[src/rtl/mem_responder_if.sv]
// Request/response handshake bundle between the MAR/MDR side and mem_responder.
// master = CPU-side requester, slave = responder.
interface mem_responder_if #(
   parameter int unsigned ADDR_W = 13,
   parameter int unsigned DATA_W = 16
);
   logic              req_valid;
   logic              req_ready;
   logic              req_we;
   logic [ADDR_W-1:0] req_addr;
   logic [DATA_W-1:0] req_wdata;
   logic              rsp_valid;
   logic              rsp_ready;
   logic [DATA_W-1:0] rsp_rdata;
   logic              rsp_err;

   modport master (
      output req_valid, req_we, req_addr, req_wdata, rsp_ready,
      input  req_ready, rsp_valid, rsp_rdata, rsp_err
   );

   modport slave (
      input  req_valid, req_we, req_addr, req_wdata, rsp_ready,
      output req_ready, rsp_valid, rsp_rdata, rsp_err
   );
endinterface

[src/rtl/mem_responder.sv]
// Memory-side responder: one request at a time, fixed wait states on the RAM
// port, range-checked addresses, read data / write ack returned on the rsp side.
module mem_responder #(
   parameter int unsigned       ADDR_W      = 13,
   parameter int unsigned       DATA_W      = 16,
   parameter logic [ADDR_W-1:0] ADDR_MAX    = 'h17FF,
   parameter int unsigned       WAIT_STATES = 1
) (
   input  logic              clk,
   input  logic              rst,
   mem_responder_if.slave    bus,
   output logic              mem_en,
   output logic              mem_we,
   output logic [ADDR_W-1:0] mem_addr,
   output logic [DATA_W-1:0] mem_wdata,
   input  logic [DATA_W-1:0] mem_rdata,
   output logic [15:0]       txn_count
);

   localparam logic [3:0] WS_LOAD = 4'(WAIT_STATES);

   typedef enum logic [1:0] {IDLE, ACCESS, WAIT, RESP} state_t;

   state_t            state, state_nxt;
   logic              we_q;
   logic              err_q;
   logic [3:0]        wait_cnt;
   logic [DATA_W-1:0] rdata_q;
   logic              addr_err;
   logic              accept;
   logic              last_wait;
   logic              resp_done;
   logic              req_ready_c;
   logic              rsp_valid_c;
   logic              mem_en_c;

   assign addr_err = (bus.req_addr > ADDR_MAX);

   always_ff @(posedge clk or negedge rst) begin
      if (!rst) state <= IDLE;
      else      state <= state_nxt;
   end

   always_comb begin
      state_nxt   = state;
      req_ready_c = 1'b0;
      rsp_valid_c = 1'b0;
      mem_en_c    = 1'b0;
      accept      = 1'b0;
      last_wait   = 1'b0;
      resp_done   = 1'b0;
      case (state)
         IDLE: begin
            req_ready_c = 1'b1;
            if (bus.req_valid) begin
               accept    = 1'b1;
               state_nxt = addr_err ? RESP : ACCESS;
            end
         end
         ACCESS: begin
            mem_en_c  = 1'b1;
            state_nxt = WAIT;
         end
         WAIT: begin
            if (wait_cnt == 4'd1) begin
               last_wait = 1'b1;
               state_nxt = RESP;
            end
         end
         RESP: begin
            rsp_valid_c = 1'b1;
            if (bus.rsp_ready) begin
               resp_done = 1'b1;
               state_nxt = IDLE;
            end
         end
         default: state_nxt = IDLE;
      endcase
   end

   // Strobes decode straight from the state so an async reset drops them at once.
   assign mem_en        = mem_en_c;
   assign mem_we        = mem_en_c & we_q;
   assign bus.req_ready = req_ready_c;
   assign bus.rsp_valid = rsp_valid_c;
   assign bus.rsp_rdata = rdata_q;
   assign bus.rsp_err   = err_q;

   always_ff @(posedge clk or negedge rst) begin
      if (!rst) begin
         we_q      <= 1'b0;
         err_q     <= 1'b0;
         wait_cnt  <= '0;
         rdata_q   <= '0;
         mem_addr  <= '0;
         mem_wdata <= '0;
         txn_count <= '0;
      end else begin
         if (accept) begin
            err_q <= addr_err;
            we_q  <= bus.req_we;
            if (addr_err) begin
               rdata_q <= '0;
            end else begin
               // Only in-range requests touch the RAM-side address/data registers.
               mem_addr  <= bus.req_addr;
               mem_wdata <= bus.req_wdata;
            end
         end

         if (mem_en_c)
            wait_cnt <= WS_LOAD;
         else if (state == WAIT)
            wait_cnt <= wait_cnt - 4'd1;

         if (last_wait)
            rdata_q <= we_q ? '0 : mem_rdata;

         if (resp_done && !err_q)
            txn_count <= txn_count + 16'd1;
      end
   end

endmodule

[src/flat_wrapper.sv]
// flat-port wrapper written by rule: the top's interface ports become plain ports
module mem_responder_flat 
#(
   parameter int unsigned       ADDR_W      = 13,
   parameter int unsigned       DATA_W      = 16,
   parameter logic [ADDR_W-1:0] ADDR_MAX    = 'h17FF,
   parameter int unsigned       WAIT_STATES = 1
)
  (clk, rst, mem_en, mem_we, mem_addr, mem_wdata, mem_rdata, txn_count, bus_req_valid, bus_req_we, bus_req_addr, bus_req_wdata, bus_rsp_ready, bus_req_ready, bus_rsp_valid, bus_rsp_rdata, bus_rsp_err);
  mem_responder_if #(.ADDR_W(ADDR_W), .DATA_W(DATA_W)) bus_i ();
  input  logic clk;
  input  logic rst;
  output logic mem_en;
  output logic mem_we;
  output logic [ADDR_W-1:0] mem_addr;
  output logic [DATA_W-1:0] mem_wdata;
  input  logic [DATA_W-1:0] mem_rdata;
  output logic [15:0] txn_count;
  input wire logic [$bits(bus_i.req_valid)-1:0] bus_req_valid;
  input wire logic [$bits(bus_i.req_we)-1:0] bus_req_we;
  input wire logic [$bits(bus_i.req_addr)-1:0] bus_req_addr;
  input wire logic [$bits(bus_i.req_wdata)-1:0] bus_req_wdata;
  input wire logic [$bits(bus_i.rsp_ready)-1:0] bus_rsp_ready;
  output wire logic [$bits(bus_i.req_ready)-1:0] bus_req_ready;
  output wire logic [$bits(bus_i.rsp_valid)-1:0] bus_rsp_valid;
  output wire logic [$bits(bus_i.rsp_rdata)-1:0] bus_rsp_rdata;
  output wire logic [$bits(bus_i.rsp_err)-1:0] bus_rsp_err;
  assign bus_i.req_valid = bus_req_valid;
  assign bus_i.req_we = bus_req_we;
  assign bus_i.req_addr = bus_req_addr;
  assign bus_i.req_wdata = bus_req_wdata;
  assign bus_i.rsp_ready = bus_rsp_ready;
  assign bus_req_ready = bus_i.req_ready;
  assign bus_rsp_valid = bus_i.rsp_valid;
  assign bus_rsp_rdata = bus_i.rsp_rdata;
  assign bus_rsp_err = bus_i.rsp_err;
  mem_responder #(.ADDR_W(ADDR_W), .DATA_W(DATA_W), .ADDR_MAX(ADDR_MAX), .WAIT_STATES(WAIT_STATES)) u_core (.clk(clk), .rst(rst), .bus(bus_i), .mem_en(mem_en), .mem_we(mem_we), .mem_addr(mem_addr), .mem_wdata(mem_wdata), .mem_rdata(mem_rdata), .txn_count(txn_count));
endmodule
[config.mk]
export PLATFORM = asap7
export DESIGN_NAME = mem_responder_flat
export DESIGN_NICKNAME = d
export VERILOG_FILES = /design/src/rtl/mem_responder_if.sv /design/src/rtl/mem_responder.sv /design/src/flat_wrapper.sv
export SDC_FILE = /design/constraint.sdc
export NUM_CORES = 1
export LEC_CHECK = 0
export ABC_AREA = 1
export BUFFER_PORTS_ARGS = -buffer_cell BUFx2_ASAP7_75t_R
export CAP_MARGIN = 0
export CORE_MARGIN = 1.5
export CORE_UTILIZATION = 53
export CORNER = TC
export CTS_CLUSTER_SIZE = 8
export DETAILED_ROUTE_END_ITERATION = 8
export PLACE_DENSITY = 0.9
export SLEW_MARGIN = 5
export SYNTH_ARGS = -nofsm -noshare
export SYNTH_HDL_FRONTEND = slang
export SYNTH_SLANG_ARGS = --single-unit
[constraint.sdc]
# times in ps, capacitances in fF
create_clock -name clk -period 315 [get_ports clk]
set_clock_uncertainty 5 [all_clocks]
set_input_delay 15.75 -clock clk [delete_from_list [all_inputs] [get_ports clk]]
set_output_delay 15.75 -clock clk [all_outputs]
set_load 2 [all_outputs]
==> key figures, run 1 <==
Run status
  – Status: completed

Setup path
  – CP Capture Type: register
  – Cells on worst reg2reg path: 6
  – WP data required: roughly 360 ps
  – CP max-delay cell: DFFASRHQNx1
  – Reg-to-Reg Start: u_core.state[1]
  – RR Endpoint: u_core.mem_addr[8]
  – Critical-path maximum fanout: 15
  – Worst Path Arrival: approximately 330 ps
  – Crit path largest cell delay: 90 ps
  – R2R setup slack: between 20 and 30 ps
  – CP cell instances: AND2x4, AND3x4, BUFx3, NOR2x1, AO21x1, BUFx2
  – Worst setup SP type: register
  – Worst setup path class: reg -> reg

Synth
  – Mapped Avg Cell Area: ~0.14 µm²
  – Yosys warning count: 1
  – Post-Syn Area: roughly 53 µm²
  – Synth cell types: 26
  – Register bit total from synthesis: between 60 and 70
  – Post-synthesis cell count: ~370
  – Post-synth ARST share: 100%
  – Primary FF master, synth: DFFASRHQNx1
  – Sequential fraction of the synthesis area: 49.2%

Global route
  – First-pass GRT wire length: roughly 2100 µm
  – Largest net degree at the start of global routing: 58
  – Vias in the first global route: ~4,200
  – Gr usage total: 9.46%
  – Remaining Overflow, GRT: 0

Place
  – Placement Cell Area: 66.1 µm²
  – PortBufs: between 100 and 150
  – Final GP Congestion: around 0.56
  – DP HPWL: between 800 and 900 µm

Clock tree
  – Post-CTS Setup Inserts: 0
  – Num CTS Buffers: 9
  – Post-CTS Hold Fix Bufs: 115
  – CTS sink cnt: 69
  – Clock slew at reported path FFs: about 38 ps
  – CTS root buf: BUFx2
  – CTS tree: built
  – Clock Latency Late Sink: around 64 ps
  – CTS H-tree depth: 3
  – Post-cts resize count: 0
  – Clock buffer depth: 2

Routing
  – Initial DRT Pass Iterations: 4
  – Routed wire per std cell: 1.73 µm
  – Via count: between 4,000 and 5,000
  – Antenna viol nets, final: 0
  – Routed wl M3: ~630 µm
  – WL M4: about 170 µm
  – Routed M2 length: 461 µm
  – Iter 0 DRT Violations: 91
  – Final WL: between 1000 and 1500 µm
  – DR vias/cell: 5.81
  – DR DRC count: 0

Pwr
  – Clock power frac: 11.4%
  – Pwr Total: roughly 1.3 mW
  – Pwr per Cell Area: approximately 18,000 mW/mm²
  – Internal: 784 µW
  – Net Sw Power: roughly 550 µW
  – Sw Share: about two fifths
  – Worst vdd ir: 0.00603 V
  – Combinational share of power: 51.4%
  – Pleak: 52.7 nW
  – Flop pwr share: 37.2%

Finish
  – Area Growth Syn to Fin: 43.2%
  – Final Util: between 70% and 80%
  – Share of cells above drive strength 1: around 44%
  – Design area: about 76 µm²
  – Commonest non-fill, non-tap cell in the layout: BUFx2
  – Ant diodes: 0
  – Final nets: slightly above 700
  – Most frequent cells in the layout: BUFx2 (243), INVx1 (73), DFFASRHQNx1 (69), TIEHIx1 (69), NOR2x1 (58)

Die
  – Die Span Y: around 13 µm
  – I/O pin count: about 120
  – Die area: ~170 µm²
  – Starting density of the core: a little over half
  – Die W: 13.0 µm
  – Core ar.: between 90 and 100 µm²
  – # rows: 36

Run
  – Max Cap Viol: 0

Timing
  – Number of pins with negative max-slew slack in the final report: 0
  – Post-Route Setup TNS: 0 ps
  – Final setup viols: 0
  – Final min period: 287 ps
  – FMAX: ~3500 MHz
  – Final Cycle Share: 91.1%
  – Slew @ Worst Pin: around 130 ps
  – Final hold vios: 0
  – Rel. slew slack: between 50% and 60%
  – Unrepaired setup endpoints after global routing: no

Hold path
  – Worst Hold Class: in -> async
==> final cells by class <==
class / count / area [µm²]
Clock buffer: 11 / 1.01
Clock inverter: 5 / 0.408
Fill cell: 392 / 20.9
Inverter: 75 / 3.34
Multi-Input combinational cell: 211 / 22.2
Sequential cell: 69 / 26.2
Tap cell: 72 / 2.10
Tie cell: 69 / 3.02
Timing Repair Buffer: 242 / 18.0
==> cell families after synthesis <==
| kind of cell | synth area share [%] |
|---|---|
| buffers and inverters | 9.10 |
| other | 0.0822 |
| xor gates and xnor gates | 3.01 |
| AOI/OAI and AO/OA | 11.4 |
| DFF | 49.2 |
| and+or+nand+nor | 27.2 |
==> sequential cells by signal, summed over array words and instances (netlist names) <==
signal and count:
u_core.bus.rsp_err 1, u_core.bus.rsp_rdata 16, u_core.mem_addr 13, u_core.mem_wdata 16
u_core.state 2, u_core.txn_count 16, u_core.wait_cnt 4, u_core.we_q 1
==> power by group through the flow <==
stage,registers [mW],clock network (mW),logic [mW]
after floorplan,0.482,0,0.451
after global placement,0.499,0,0.582
after detailed placement,0.500,0,0.591
after CTS,0.493,0.153,0.675
after global routing,0.504,0.161,0.718
final,0.497,0.152,0.686
==> routing by layer <==
metal | up-vias | part of all wire (%) | GRT usage (%)
M6 | 0 | 0 | 0
M1 | 1665 | - | -
M4 | 59 | 13 | 4.10
M5 | 0 | 3.5 | 2.72
M3 | 348 | 48 | 19.3
M7 | - | 0 | 0
M2 | 2310 | 35 | 20.1
==> metrics by stage <==
step	instances	worst slack, ps	hold WS [ps]
floorplan	437	57.7	-10.4
global placement	619	45.6	35.4
detailed placement	619	37.8	35.6
CTS	750	33.7	0.546
global route	754	22.0	0.297
finish	754	28.0	3.30
==> how the worst max path moves through the flow <==
stage | startpoint | to | slack, ps
floorplan | u_core.state[1] | u_core.bus.rsp_rdata[10] | 58
global placement | u_core.state[1] | u_core.bus.rsp_rdata[1] | 46
detailed placement | u_core.state[1] | u_core.bus.rsp_rdata[2] | 38
CTS | u_core.state[1] | u_core.mem_wdata[6] | 34
global route | u_core.state[1] | u_core.mem_addr[8] | 22
finish | u_core.state[1] | u_core.mem_addr[8] | 28
==> cell usage after synthesis, types with 2 or more instances <==
master / n / share of area [%]
AND2x2: 23 / 3.8
AND3x1: 5 / 0.82
AO21x1: 39 / 6.4
AOI21x1: 4 / 0.88
BUFx2: 3 / 0.41
BUFx3: 5 / 0.82
BUFx6f: 4 / 1.1
DFFASRHQNx1: 69 / 49
INVx1: 73 / 6.0
NAND2x1: 19 / 3.1
NAND2x2: 2 / 0.55
NAND3x1: 25 / 7.5
NOR2x1: 58 / 9.5
NOR2x2: 2 / 0.55
OAI21x1: 18 / 3.9
XOR2x2: 10 / 3.0
==> critical path, delay by kind of cell, from the launching register on <==
| kind | cells | cell delay, ps |
|---|---|---|
| simple gates | 3 | 93 |
| compound gates | 1 | 19 |
| buf+inv | 2 | 59 |
| flops | 1 | 90 |
Note: power is estimated with default switching activity, not from simulation.
==> run 2: changes to the inputs <==
--- a/config.mk
+++ b/config.mk
@@ -8,7 +8,7 @@
 export ABC_AREA = 1
 export BUFFER_PORTS_ARGS = -buffer_cell BUFx2_ASAP7_75t_R
 export CAP_MARGIN = 0
-export CORE_MARGIN = 1.5
+export CORE_MARGIN = 1
 export CORE_UTILIZATION = 53
 export CORNER = TC
 export CTS_CLUSTER_SIZE = 8
==> constraint.sdc (replaced) <==
# times in ps, capacitances in fF
create_clock -name clk -period 315 [get_ports clk]
set_clock_uncertainty 5 [all_clocks]
set_input_delay 31.5 -clock clk [delete_from_list [all_inputs] [get_ports clk]]
set_output_delay 31.5 -clock clk [all_outputs]
set_load 2 [all_outputs]
==> run 2 against run 1 <==
Maximum frequency up 3.7%. Register-to-register slack gained 10 ps. Combinational power shrank 10%. Wire length shrank 7.8%.
==> key figures, run 2 (synthesized netlist as in run 1, its figures left out) <==
Run status
  – Status: completed

Timing
  – Final min period: 277 ps (-10.3 ps)
  – Rel. slew slack: 51.3% (-8.1 points)
  – Final setup viols: 0 (unchanged)
  – Final Worst Setup Slack: 38.4 ps (+10.3 ps)
  – Unrepaired setup endpoints after global routing: no
  – Final Cycle Share: 87.8% (-3.3 points)
  – FMAX: 3610 MHz (+3.7%)
  – Slew @ Worst Pin: 156 ps (+26.1 ps)
  – Post-Route Setup TNS: 0 ps (unchanged)
  – Number of pins with negative max-slew slack in the final report: 0 (unchanged)
  – Final hold vios: 0 (unchanged)

Pwr
  – Internal: 745 µW (-4.9%)
  – Flop pwr share: 38.7% (+1.5 points)
  – Worst vdd ir: 0.00573 V (-5.0%)
  – Net Sw Power: 528 µW (-4.4%)
  – Clock power frac: 12.8% (+1.4 points)
  – Pwr per Cell Area: 17,500 mW/mm² (-0.13%)
  – Sw Share: 41.4% (+0.12 points)
  – Combinational share of power: 48.5% (-2.9 points)
  – Pleak: 49.4 nW (-6.2%)

Setup path
  – First element of the critical path: u_core.state[0]
  – Critical-path maximum fanout: 23 (+8)
  – Reg-to-Reg Start: u_core.state[0]
  – Worst path depth: 5 (-1)
  – CP max-delay cell: DFFASRHQNx1
  – Worst setup endpoint: u_core.mem_addr[7]
  – RR Endpoint: u_core.mem_addr[7]
  – Sum of buffers and inverters on the critical path: 1 (-1)
  – Worst Path Arrival: 318 ps (-10 ps)
  – WP data required: 357 ps (about the same)
  – Crit path largest cell delay: 96 ps (+5 ps)
  – Family with the most delay on the worst path: flip-flops
  – CP cell instances: AND2x4, AND3x4, BUFx6f, NOR2x1, AO21x1
  – R2R setup slack: 38 ps (+10 ps)
  – CP Capture Type: register
  – Worst setup path class: reg -> reg
  – Worst setup SP type: register
  – Cells on worst reg2reg path: 5 (-1)

Routing
  – Initial DRT Pass Iterations: 4 (unchanged)
  – WL M4: 142 µm (-17%)
  – DR DRC count: 0 (unchanged)
  – Final WL: 1200 µm (-7.8%)
  – DR vias/cell: 5.88 (+1.2%)
  – Iter 0 DRT Violations: 135 (+48%)
  – Routed M2 length: 416 µm (-9.8%)
  – Routed wire per std cell: 1.71 µm (-1.3%)
  – Highest routed layer: M5
  – Antenna viol nets, final: 0 (unchanged)
  – Via count: 4,141 (-5.5%)
  – Routed wl M3: 591 µm (-5.6%)

Run
  – Max Cap Viol: 0 (unchanged)

Die
  – Core ar.: 97.1 µm² (unchanged)
  – Die Span Y: 12.0 µm (-7.7%)
  – Die area: 144 µm² (-15%)
  – Starting density of the core: 54.8% (unchanged)
  – # rows: 36 (unchanged)
  – I/O pin count: 116 (unchanged)
  – Die W: 12.0 µm (-7.7%)

Global route
  – Largest net degree at the start of global routing: 70 (+21%)
  – Vias in the first global route: 4,026 (-4.8%)
  – First-pass GRT wire length: 1930 µm (-5.7%)
  – Remaining Overflow, GRT: 0 (unchanged)
  – Gr usage total: 10.2% (+0.74 points)

Finish
  – Ant diodes: 0 (unchanged)
  – Filler cell count: 415 (+5.9%)
  – Design area: 72.7 µm² (-4.6%)
  – Final nets: 678 (-6.7%)
  – Finished Layout Cells: 704 (-6.6%)
  – Most frequent cells in the layout: BUFx2 (195), INVx1 (73), DFFASRHQNx1 (69), TIEHIx1 (69), NOR2x1 (58)
  – Share of cells above drive strength 1: 39.6% (-4.4 points)
  – Area Growth Syn to Fin: 36.6%
  – Commonest non-fill, non-tap cell in the layout: BUFx2

Place
  – DP HPWL: 823 µm (-3.2%)
  – Pre-CTS setup slack: 46.8 ps (+9.02 ps)
  – Final GP Congestion: 0.566 (+1.3%)
  – Dpl cells: 619 (unchanged)
  – Placement Cell Area: 66.1 µm² (unchanged)
  – PortBufs: 115 (unchanged)

Clock tree
  – Post-cts resize count: 0 (unchanged)
  – CTS sink cnt: 69 (unchanged)
  – CTS H-tree depth: 3 (unchanged)
  – Clock buffer depth: 2 (unchanged)
  – Num CTS Buffers: 9 (unchanged)
  – Post-CTS Setup Inserts: 0 (unchanged)
  – Clock Latency Late Sink: 64 ps (about the same)
  – Clock slew at reported path FFs: 34 ps (-4 ps)
  – CTS tree: built
  – CTS root buf: BUFx2

Hold path
  – Worst Hold Class: in -> reg
## run 2: cell types whose count changed in the layout (fill, tap and decap cells not counted)
cell,before,now
BUFx2,243,195
INVx3,3,0
INVx5,1,0
BUFx8,2,1
BUFx10,0,2
INVx4,2,3
## run 2: worst min path at each step
stage | slack, ps | endpoint | cells after the start | start
5_1_grt | 0.3 | u_core.bus.rsp_rdata[12] | 4 | mem_rdata[12]
3_5_place_dp | 52 | u_core.mem_addr[9] | 2 | bus_req_addr[9]
4_1_cts | 0.5 | u_core.bus.rsp_rdata[15] | 4 | mem_rdata[15]
2_1_floorplan | 5 | u_core.bus.rsp_err | 0 | rst
3_3_place_gp | 51 | u_core.mem_wdata[6] | 2 | bus_req_wdata[6]
6_report | 3 | u_core.bus.rsp_rdata[14] | 4 | mem_rdata[14]
## run 2: repair_timing
action                                  4_1_cts  5_1_grt
hold endpoints to repair                    101       21
hold buffers                                 63        7
endpoints found under the setup margin        0        0
## run 2: worst min-delay path: cells and delay by family
family                 cells  cell delay, ps
AND/OR/NAND/NOR            2              35
AO/OA/AOI/OAI              1              10
buffers and inverters      1              15
## run 2: layout make-up
type                    instances  area (µm²)  area share, %
clock buffers                  13        1.31           1.81
clock inverters                 2       0.175          0.241
inverters                      75        3.34           4.59
multi-input cells             211        22.2           30.5
flip-flops and latches         69        26.2           36.0
well taps                      72        2.10           2.89
tie cells                      69        3.02           4.15
repair buffers                193        14.4           19.8
## run 2: power groups by stage
stage	combinational, mW	clock, mW	sequential [mW]
6_report	0.617	0.163	0.493
5_1_grt	0.645	0.171	0.499
4_1_cts	0.610	0.163	0.490
3_5_place_dp	0.594	0	0.496
3_3_place_gp	0.582	0	0.495
2_1_floorplan	0.451	0	0.482
## run 2: metal layers
metal  track usage, %  vias up
M7                  0        -
M1                  -     1566
M2               21.7     2198
M4               4.29       55
M6                  0        0
M5               3.45        0
M3               20.6      322
## run 2: through the flow
stage	hold WS, ps	power, mW	utilization (%)
2_1_floorplan	5.34	0.932	-
3_3_place_gp	51.1	1.08	68.1
3_5_place_dp	51.6	1.09	68.1
4_1_cts	0.478	1.26	74.3
5_1_grt	0.307	1.32	74.8
6_report	3.47	1.27	74.8
==> run 3: changes to the inputs <==
--- a/config.mk
+++ b/config.mk
@@ -13,6 +13,7 @@
 export CORNER = TC
 export CTS_CLUSTER_SIZE = 8
 export DETAILED_ROUTE_END_ITERATION = 8
+export HOLD_SLACK_MARGIN = 12.0
 export PLACE_DENSITY = 0.9
 export SLEW_MARGIN = 5
 export SYNTH_ARGS = -nofsm -noshare
==> run 3 against run 2 <==
Clock power about the same. Critical path type unchanged. Maximum frequency decreased by 5.3%. Sequential power about the same. Largest cell class unchanged. Critical endpoint is now u_core.mem_addr[1]. Sequential cell count unchanged. Count of clock-buffer cells in the layout unchanged. Cell area increased by 4.1%.
==> key figures, run 3 (synthesized netlist as in run 1, its figures left out) <==
Setup path
  – Worst Path Arrival: 338 ps (+19 ps)
  – Worst setup endpoint: u_core.mem_addr[1]
  – Worst setup path class: reg -> reg
  – Critical-path maximum fanout: 23 (unchanged)
  – Worst setup SP type: register
  – WP data required: 360 ps (+4 ps)
  – R2R setup slack: 23 ps (-16 ps)
  – RR Endpoint: u_core.mem_addr[1]
  – Cells on worst reg2reg path: 6 (+1)
  – CP Capture Type: register
  – First element of the critical path: u_core.state[0]
  – Reg-to-Reg Start: u_core.state[0]

Place
  – Placement Cell Area: 66.1 µm² (unchanged)
  – Dpl cells: 619 (unchanged)
  – DP HPWL: 823 µm (unchanged)
  – Final GP Congestion: 0.566 (unchanged)
  – Pre-CTS setup slack: 46.8 ps (unchanged)
  – PortBufs: 115 (unchanged)

Finish
  – Finished Layout Cells: 745 (+5.8%)
  – Area Growth Syn to Fin: 42.2%
  – Most frequent cells in the layout: BUFx2 (236), INVx1 (73), DFFASRHQNx1 (69), TIEHIx1 (69), NOR2x1 (58)
  – Design area: 75.7 µm² (+4.1%)
  – Ant diodes: 0 (unchanged)
  – Commonest non-fill, non-tap cell in the layout: BUFx2
  – Share of cells above drive strength 1: 43.2% (+3.7 points)
  – Final nets: 719 (+6.0%)

Timing
  – Final Worst Setup Slack: 22.8 ps (-15.6 ps)
  – Final Cycle Share: 92.8% (+4.9 points)
  – FMAX: 3420 MHz (-5.3%)
  – Slew @ Worst Pin: 152 ps (-3.77 ps)
  – Number of pins with negative max-slew slack in the final report: 0 (unchanged)
  – Final setup viols: 0 (unchanged)
  – Rel. slew slack: 52.5% (+1.2 points)
  – Fin Hold WS: 16.2 ps (+12.8 ps)
  – Final min period: 292 ps (+15.6 ps)
  – Post-Route Setup TNS: 0 ps (unchanged)
  – Final hold vios: 0 (unchanged)
  – Unrepaired setup endpoints after global routing: no

Pwr
  – Pleak: 52.3 nW (+5.9%)
  – Worst vdd ir: 0.00574 V (+0.17%)
  – Pwr per Cell Area: 17,600 mW/mm² (+0.67%)

Die
  – # rows: 36 (unchanged)
  – Die Span Y: 12.0 µm (unchanged)
  – Die area: 144 µm² (unchanged)
  – Starting density of the core: 54.8% (unchanged)
  – Die W: 12.0 µm (unchanged)
  – Core ar.: 97.1 µm² (unchanged)
  – I/O pin count: 116 (unchanged)

Global route
  – Remaining Overflow, GRT: 0 (unchanged)
  – First-pass GRT wire length: 2060 µm (+6.7%)
  – Largest net degree at the start of global routing: 70 (unchanged)
  – Vias in the first global route: 4,200 (+4.3%)
  – Gr usage total: 10.8% (+0.60 points)

Clock tree
  – Clock Latency Late Sink: 65 ps (+2 ps)
  – CTS root buf: BUFx2
  – Clock buffer depth: 2 (unchanged)
  – Post-CTS Setup Inserts: 0 (unchanged)
  – Post-CTS Hold Fix Bufs: 107 (+70%)
  – Post-cts resize count: 0 (unchanged)
  – CTS sink cnt: 69 (unchanged)
  – Num CTS Buffers: 9 (unchanged)
  – CTS tree: built
  – CTS H-tree depth: 3 (unchanged)
  – Clock slew at reported path FFs: 35 ps (about the same)

Routing
  – Via count: 4,346 (+5.0%)
  – Initial DRT Pass Iterations: 4 (unchanged)
  – Antenna viol nets, final: 0 (unchanged)
  – DR vias/cell: 5.83 (-0.83%)
  – Routed wire per std cell: 1.70 µm (-0.72%)
  – Iter 0 DRT Violations: 134 (-0.74%)
  – DR DRC count: 0 (unchanged)
  – Final WL: 1270 µm (+5.1%)

Hold path
  – Min-delay src: bus_req_wdata[1]
  – Worst Hold Class: in -> reg

Run
  – Max Cap Viol: 0 (unchanged)

Run status
  – Status: completed
-- run 3: power by group --
part / leakage, nW / internal [mW] / total [mW] / switching, mW
Clock: 1.74 / 0.0717 / 0.164 / 0.0920
Sequential: 11.8 / 0.392 / 0.495 / 0.103
Combinational: 38.8 / 0.323 / 0.675 / 0.352
-- run 3: per-stage QoR --
stage / power (mW) / util [%]
after CTS: 1.32 / 77.6
after detailed placement: 1.09 / 68.1
after global routing: 1.38 / 77.9
final: 1.33 / 77.9
after global placement: 1.08 / 68.1
after floorplan: 0.932 / -
-- run 3: worst min path at each step --
stage	endpoint	slack (ps)	cells after the start
after CTS	u_core.mem_wdata[1]	12	4
after global placement	u_core.mem_wdata[6]	51	2
after global routing	u_core.mem_addr[11]	13	4
after floorplan	u_core.bus.rsp_err	5	0
final	u_core.mem_wdata[1]	16	4
after detailed placement	u_core.mem_addr[9]	52	2
-- run 3: critical path, stage by stage (launching register included) --
cell and delay [ps]:
DFFASRHQNx1 96, AND2x4 39, AND3x4 41, BUFx6f 37
NOR2x1 14, AO21x1 18, BUFx2 18
-- run 3: final cells by class --
class | count | area [µm²]
clock buffer | 13 | 1.31
tap | 72 | 2.10
inverter | 75 | 3.34
fill | 394 | 21.4
timing repair buffer | 234 | 17.4
tie | 69 | 3.02
clock inverter | 2 | 0.175
sequential | 69 | 26.2
multi-input combinational | 211 | 22.2
-- run 3: per-layer routing --
layer / routed length, µm / vias up / global-route usage [%]
M1: - / 1648 / -
M2: 453 / 2322 / 24.9
M3: 626 / 325 / 21.3
M4: 137 / 51 / 3.53
M5: 48 / 0 / 3.25
M6: 0 / 0 / 0
M7: 0 / - / 0
